==> config.mk <==
export PLATFORM = ihp-sg13g2
export DESIGN_NAME = blossom_scheduler
export DESIGN_NICKNAME = d
export VERILOG_FILES = /design/src/rtl/blossom_pkg.sv /design/src/rtl/blossom_lfsr.sv /design/src/rtl/blossom_scheduler.sv
export SDC_FILE = /design/constraint.sdc
export NUM_CORES = 1
export LEC_CHECK = 0
export BUFFER_PORTS_ARGS = -buffer_cell sg13g2_buf_2
export CORE_UTILIZATION = 57
export CTS_CLUSTER_DIAMETER = 80
export DETAILED_ROUTE_END_ITERATION = 6
export PLACE_DENSITY_LB_ADDON = 0.2
export SLEW_MARGIN = 20
export SYNTH_ARGS = -nofsm -noshare
export SYNTH_HDL_FRONTEND = slang
export SYNTH_SLANG_ARGS = --single-unit
==> constraint.sdc <==
create_clock -name clk -period 1.6 [get_ports clk]
set_clock_uncertainty 0.05 [all_clocks]
set_input_delay 0 -clock clk [delete_from_list [all_inputs] [get_ports clk]]
set_output_delay 0 -clock clk [all_outputs]
set_load 0.1 [all_outputs]
==> src/rtl/blossom_pkg.sv <==
// Shared widths, FSM encodings and LFSR helpers for the blossom sprite scheduler.
package blossom_pkg;

  localparam int COORD_W    = 10;
  localparam int CELL_SHIFT = 5;
  localparam int TIMER_W    = 5;

  typedef logic [1:0] state_t;
  localparam state_t ST_IDLE   = 2'd0;
  localparam state_t ST_UPDATE = 2'd1;
  localparam state_t ST_DONE   = 2'd2;

  // Galois taps for x^16 + x^14 + x^13 + x^11 + 1, right-shifting form
  localparam logic [15:0] LFSR_TAPS         = 16'hB400;
  localparam logic [15:0] LFSR_SEED_DEFAULT = 16'hACE1;

  function automatic logic [15:0] lfsr_next(input logic [15:0] s);
    return (s >> 1) ^ (s[0] ? LFSR_TAPS : 16'h0000);
  endfunction

endpackage

==> src/rtl/blossom_lfsr.sv <==
// 16-bit Galois LFSR that advances only when step is high; exposes the low bits used for placement.
module blossom_lfsr
  import blossom_pkg::*;
#(
  parameter logic [15:0] SEED = LFSR_SEED_DEFAULT
) (
  input  logic       clk,
  input  logic       rst_n,
  input  logic       step,
  output logic [4:0] rnd
);

  logic [15:0] state;

  always_ff @(posedge clk or negedge rst_n) begin
    if (!rst_n)    state <= SEED;
    else if (step) state <= lfsr_next(state);
  end

  assign rnd = state[4:0];

endmodule

==> src/rtl/blossom_scheduler.sv <==
// Once-per-frame sequential pass over the blossom slots: click hits, falling, despawn and timed respawn.
//   state  | meaning
//   IDLE   | waiting for frame_start; click edges accumulate in click_pending
//   UPDATE | one slot per cycle (slot idx), LFSR steps every cycle
//   DONE   | single cycle after the last slot, then back to IDLE
module blossom_scheduler
  import blossom_pkg::*;
#(
  parameter int          N_SLOTS   = 8,
  parameter int          X_LEFT    = 300,
  parameter int          Y_TOP     = 240,
  parameter int          Y_BOTTOM  = 480,
  parameter int          SPEED     = 1,
  parameter logic [15:0] LFSR_SEED = LFSR_SEED_DEFAULT
) (
  input  logic                         clk,
  input  logic                         rst_n,
  input  logic                         frame_start,
  input  logic                         click,
  input  logic [3:0]                   mouse_x,
  input  logic [3:0]                   mouse_y,
  output logic [COORD_W*N_SLOTS-1:0]   blossom_x,
  output logic [COORD_W*N_SLOTS-1:0]   blossom_y,
  output logic [N_SLOTS-1:0]           active,
  output logic                         busy,
  output logic [7:0]                   hit_count
);

  localparam int IDX_W = (N_SLOTS > 1) ? $clog2(N_SLOTS) : 1;

  localparam logic [COORD_W-1:0] X_L   = COORD_W'(X_LEFT);
  localparam logic [COORD_W-1:0] Y_T   = COORD_W'(Y_TOP);
  localparam logic [COORD_W-1:0] SPD   = COORD_W'(SPEED);
  localparam logic [COORD_W:0]   SPD_W = (COORD_W+1)'(SPEED);
  localparam logic [COORD_W:0]   Y_B_W = (COORD_W+1)'(Y_BOTTOM);

  state_t             state;
  logic [IDX_W-1:0]   idx;
  logic               busy_q;
  logic [2:0]         click_sync;
  logic               click_edge;
  logic               click_pending;
  logic               click_frame;
  logic [3:0]         mouse_x_l;
  logic [3:0]         mouse_y_l;
  logic [7:0]         hit_q;
  logic [4:0]         rnd;

  logic [COORD_W-1:0] x_q [N_SLOTS];
  logic [COORD_W-1:0] y_q [N_SLOTS];
  logic [TIMER_W-1:0] t_q [N_SLOTS];
  logic [N_SLOTS-1:0] act_q;

  logic [N_SLOTS-1:0] slot_hit;
  logic [N_SLOTS-1:0] slot_fall_done;
  logic               cur_hit;
  logic [TIMER_W-1:0] respawn_t;
  logic               updating;

  blossom_lfsr #(.SEED(LFSR_SEED)) u_lfsr (
    .clk   (clk),
    .rst_n (rst_n),
    .step  (updating),
    .rnd   (rnd)
  );

  assign updating   = (state == ST_UPDATE);
  assign click_edge = click_sync[1] & ~click_sync[2];
  assign respawn_t  = TIMER_W'(rnd[3:0]) + TIMER_W'(1);

  always_ff @(posedge clk or negedge rst_n) begin
    if (!rst_n) click_sync <= '0;
    else        click_sync <= {click_sync[1:0], click};
  end

  // Bit 9 set means off the 16x16 cell grid, so such a slot can never be hit.
  always_comb begin
    slot_hit       = '0;
    slot_fall_done = '0;
    for (int i = 0; i < N_SLOTS; i++) begin
      slot_hit[i] = act_q[i] & click_frame &
                    ~x_q[i][COORD_W-1] & ~y_q[i][COORD_W-1] &
                    (x_q[i][CELL_SHIFT +: 4] == mouse_x_l) &
                    (y_q[i][CELL_SHIFT +: 4] == mouse_y_l);
      slot_fall_done[i] = ({1'b0, y_q[i]} + SPD_W) >= Y_B_W;
    end
  end

  assign cur_hit = slot_hit[idx];

  always_ff @(posedge clk or negedge rst_n) begin
    if (!rst_n) begin
      state         <= ST_IDLE;
      idx           <= '0;
      busy_q        <= 1'b0;
      click_pending <= 1'b0;
      click_frame   <= 1'b0;
      mouse_x_l     <= '0;
      mouse_y_l     <= '0;
    end else begin
      if (state == ST_IDLE && frame_start) click_pending <= click_edge;
      else if (click_edge)                 click_pending <= 1'b1;

      case (state)
        ST_IDLE: begin
          if (frame_start) begin
            click_frame <= click_pending;
            mouse_x_l   <= mouse_x;
            mouse_y_l   <= mouse_y;
            idx         <= '0;
            busy_q      <= 1'b1;
            state       <= ST_UPDATE;
          end
        end
        ST_UPDATE: begin
          if (idx == IDX_W'(N_SLOTS - 1)) state <= ST_DONE;
          else                            idx   <= idx + 1'b1;
        end
        ST_DONE: begin
          busy_q <= 1'b0;
          state  <= ST_IDLE;
        end
        default: begin
          busy_q <= 1'b0;
          state  <= ST_IDLE;
        end
      endcase
    end
  end

  always_ff @(posedge clk or negedge rst_n) begin
    if (!rst_n)                                  hit_q <= '0;
    else if (updating && cur_hit && hit_q != 8'hFF) hit_q <= hit_q + 8'd1;
  end

  always_ff @(posedge clk or negedge rst_n) begin
    if (!rst_n) begin
      act_q <= '0;
      for (int i = 0; i < N_SLOTS; i++) begin
        x_q[i] <= X_L + COORD_W'(4 * i);
        y_q[i] <= Y_T;
        t_q[i] <= TIMER_W'(i + 1);
      end
    end else if (updating) begin
      for (int i = 0; i < N_SLOTS; i++) begin
        if (idx == IDX_W'(i)) begin
          if (slot_hit[i]) begin
            act_q[i] <= 1'b0;
            t_q[i]   <= respawn_t;
          end else if (act_q[i]) begin
            if (slot_fall_done[i]) begin
              act_q[i] <= 1'b0;
              y_q[i]   <= Y_T;
              t_q[i]   <= respawn_t;
            end else begin
              y_q[i] <= y_q[i] + SPD;
            end
          end else if (t_q[i] > TIMER_W'(1)) begin
            t_q[i] <= t_q[i] - TIMER_W'(1);
          end else if (t_q[i] == TIMER_W'(1)) begin
            act_q[i] <= 1'b1;
            y_q[i]   <= Y_T;
            x_q[i]   <= X_L + COORD_W'(rnd);
            t_q[i]   <= '0;
          end
        end
      end
    end
  end

  for (genvar g = 0; g < N_SLOTS; g++) begin : g_pack
    assign blossom_x[COORD_W*g +: COORD_W] = x_q[g];
    assign blossom_y[COORD_W*g +: COORD_W] = y_q[g];
  end

  assign active    = act_q;
  assign busy      = busy_q;
  assign hit_count = hit_q;

endmodule

==> results_dict.tcl <==
set metrics [dict create \
    drv_cap 0 \
    max_freq_mhz 632 \
    drt-total-wl_um 44600 \
    drt_iter0_markers 702 \
    synthToLayoutAreaGrowth_pct 17.3 \
    tritoncts "built" \
    setup.worst_path.start_class "flip-flop" \
    worst-setup-path-type "flip-flop to flip-flop" \
    die_x_um 228 \
    ant_nets 0 \
    multi_input_area_sq_um 8750 \
    power_density_nw_per_um2 878 \
    via_per_inst 6.34 \
    clockRootBuffer "buf_8" \
    p_switching_uw 7570 \
    cts-htree-levels 2 \
    vias 10300 \
    synth_area_sq_um 21200 \
    r2r_end "hit_count[1]$_DFFE_PN0P_" \
    cp_max_fo 8 \
    fillers 1736 \
    cts_inserted_buffers 33 \
    ys_types 38 \
    clk_latency_ps 300 \
    use_metal3_pct 17.5 \
    rr_worst_depth 9 \
    yosysTopAreaCellShare_pct 50.6 \
    clockBufferDepth 3 \
    slew_headroom_pct 76.9 \
    ys_seq_area_share_pct 50.6 \
    avgSynthCellArea_sq_um 15.8 \
    metal4_usage_pct 0.396 \
    stdcell_area_sq_um 24900 \
    internal_power_uw 14300 \
    run_status "completed" \
    rsz0062_at_grt "yes" \
    busiest_layer "Metal2" \
    clk_pin_slew_ps 30 \
    dieArea_sq_um 51900 \
    worstMarginPinSlew_ps 580 \
    netlist_instances 1338 \
    layout.nets 1635 \
    grt_use_total_pct 11.0 \
    hold_end "click_sync[0]$_DFF_PN0_" \
    timing.rr.start "mouse_y_l[3]$_DFFE_PN0P_" \
    portBuffers 156 \
    grt_pass1_vias 10000 \
    finalMaxSlewViolations 0 \
    end_kind "flip-flop" \
    hold_violations 0 \
    pwr-share-clk_pct 19.7 \
    power.leakage_uw 0.879 \
    cp_data_arrival_time_ps 1710 \
    seq_area_sq_um 10800 \
    routedWlPerCell_um 27.5 \
    fp.coreArea_sq_um 36400 \
    io_pins 189 \
    fp.dieH_um 228 \
    drt_pass1_iterations 5 \
    drive_gt1_share_pct 17.9 \
    yosys-top-cells-area "dfrbpq_1 (51%), o21ai_1 (9.2%), nand2_1 (4.4%), nor2_1 (3.5%), mux2_1 (3.2%)" \
    hold_depth 2 \
    combPwrFrac_pct 33.2 \
    cp_data_required_time_ps 1730 \
    vdd_ir_drop_max_v 0.0127 \
    grt.overflow.total 0 \
    nWellTaps 0 \
    drv_fanout 0 \
    period_share_pct 98.9 \
    start_util_pct 58.3 \
    dpl.hpwl_um 34900 \
    antenna_found_initial 0 \
    pwr-share-seq_pct 47.1 \
    grt_max_degree 9 \
    num_rows 50 \
    yosysWarnings 1 \
    worst-r2r-setup-slack_ps 20 \
    use_metal2_pct 27.1 \
    setup_viol 0 \
    gp_congestion 0.519 \
    ys_ff_latch 219 \
    holdCritStartpoint "click" \
    numClockSinks 219 \
    power_uw 21800 \
    hp-class "primary input to flip-flop" \
    place_area_sq_um 23000 \
    fin_crit_ps 1580 \
    drc_errors 0 \
    grt_pass1_wl_um 67900 \
    synth_top_area_cell "dfrbpq_1" \
    diodes 0 \
    sw_frac_of_total_pct 34.7 \
]
[layer usage]
layer / wire, um / vias up
Metal5: 31 / -
Metal4: 1730 / 4
Metal3: 19900 / 285
Metal2: 23000 / 4814
Metal1: - / 5190
[flip-flops by register name, summed over array words and instances, names as in the netlist, 2 cells and up]
signal / cells
mouse_y_l: 4
click_sync: 3
mouse_x_l: 4
blossom_x: 56
t_q: 40
hit_count: 8
idx: 3
u_lfsr.state: 16
state: 2
blossom_y: 72
active: 8
[worst max-delay path, stage by stage (launching register included)]
cell,delay (ps)
dfrbpq_2,220
buf_1,140
xor2_1,150
nor3_2,140
and4_1,190
a221oi_1,40
a22oi_1,150
buf_8,120
nand4_1,140
xnor2_1,130
[timing repair]
| action | CTS | global route |
|---|---|---|
| gates resized for setup | 2 | 20 |
| setup buffers | 0 | 22 |
| endpoints found under the hold margin | 10 | 1 |
| cloned | 0 | 0 |
| hold buffers | 10 | 1 |
| setup endpoints to repair | 14 | 84 |
| pin swaps | 1 | 16 |
[final cells by class]
cell class	count	share of cell area (%)
sequential	219	43.5
multi-input combinational	878	35.2
timing repair buffer	350	12.4
clock buffer	33	5.58
inverter	109	2.39
tie	32	0.934
clock inverter	2	0.0657
[synth_stat cells]
master and n:
buf_1 89, a22oi_1 37, nor4_1 12, a21oi_1 53, or2_1 12, a21o_1 20
nand2_2 3, or4_1 2, and3_1 5, tiehi 1, nor3_1 19, xnor2_1 39
mux2_1 37, nand3b_1 11, a21oi_2 1, or3_1 1, nor2b_2 1, buf_4 7
inv_1 108, xor2_1 23, and4_1 4, inv_2 1, o21ai_1 216, nor3_2 2
a221oi_1 8, nor2_1 103, nand4_1 26, nor4_2 8, nand3_1 41, nor2b_1 19
and2_1 22, buf_2 27, nor2_2 3, buf_8 7, nand2_1 128, tielo 1
nand2b_1 22, dfrbpq_1 219
[cell usage in the layout, fill, tap and decap left out, drive strengths merged]
cell         Yosys  routed
dlygate4sd3      0      11
nand2b          22      22
or3              1       1
and3             5       5
tiehi            1       8
and2            22      22
nand2          131     131
a221oi           8       8
nor2           106     106
nand3b          11      11
or4              2       2
a21oi           54      54
nand3           41      41
and4             4       4
a21o            20      20
nor2b           20      20
nor3            21      21
or2             12      12
a22oi           37      37
inv            109     111
dfrbpq         219     219
nor4            20      20
mux2            37      37
tielo            1      24
nand4           26      26
xnor2           39      39
xor2            23      23
buf            130     372
o21ai          216     216
[worst max-delay path by stage]
stage / start / endpoint
final: mouse_y_l[3]$_DFFE_PN0P_ / hit_count[1]$_DFFE_PN0P_
after global routing: mouse_x_l[1]$_DFFE_PN0P_ / hit_count[1]$_DFFE_PN0P_
after CTS: mouse_y_l[2]$_DFFE_PN0P_ / hit_count[1]$_DFFE_PN0P_
after detailed placement: mouse_y_l[3]$_DFFE_PN0P_ / hit_count[1]$_DFFE_PN0P_
after global placement: mouse_y_l[3]$_DFFE_PN0P_ / hit_count[6]$_DFFE_PN0P_
after floorplan: blossom_y[78]$_DFFE_PN0P_ / hit_count[1]$_DFFE_PN0P_
[power groups by stage]
stage	logic [uW]	clock network [uW]	registers, uW
2_1_floorplan	3920	0	11700
5_1_grt	7770	4520	10400
6_report	7240	4300	10300
3_3_place_gp	6920	0	10300
3_5_place_dp	7000	0	10300
4_1_cts	7060	4330	10300
[stage by stage]
| stage | TNS, ps | instances | utilization [%] | setup slack (ps) | hold slack [ps] |
|---|---|---|---|---|---|
| global placement | 0 | 1555 | 63.2 | 28.7 | 42.3 |
| finish | 0 | 1623 | 68.3 | 17.0 | 122 |
| global route | -330 | 1623 | 68.3 | -63.3 | 90.8 |
| CTS | 0 | 1600 | 67.6 | 1.97 | 4.58 |
| detailed placement | -294 | 1555 | 63.2 | -59.1 | 41.4 |
| floorplan | -3.80 | 1368 | - | -3.80 | -17.8 |
[kinds of logic after synthesis]
| group | after synthesis | share of synthesized area [%] |
|---|---|---|
| other | 2 | 0.0685 |
| buffers and inverters | 239 | 8.27 |
| and+or+nand+nor | 444 | 18.4 |
| xor gates and xnor gates | 62 | 4.25 |
| DFF | 219 | 50.6 |
| AOI/OAI and AO/OA | 335 | 15.2 |
| muxes | 37 | 3.17 |
(Power assumes the default switching activity.)
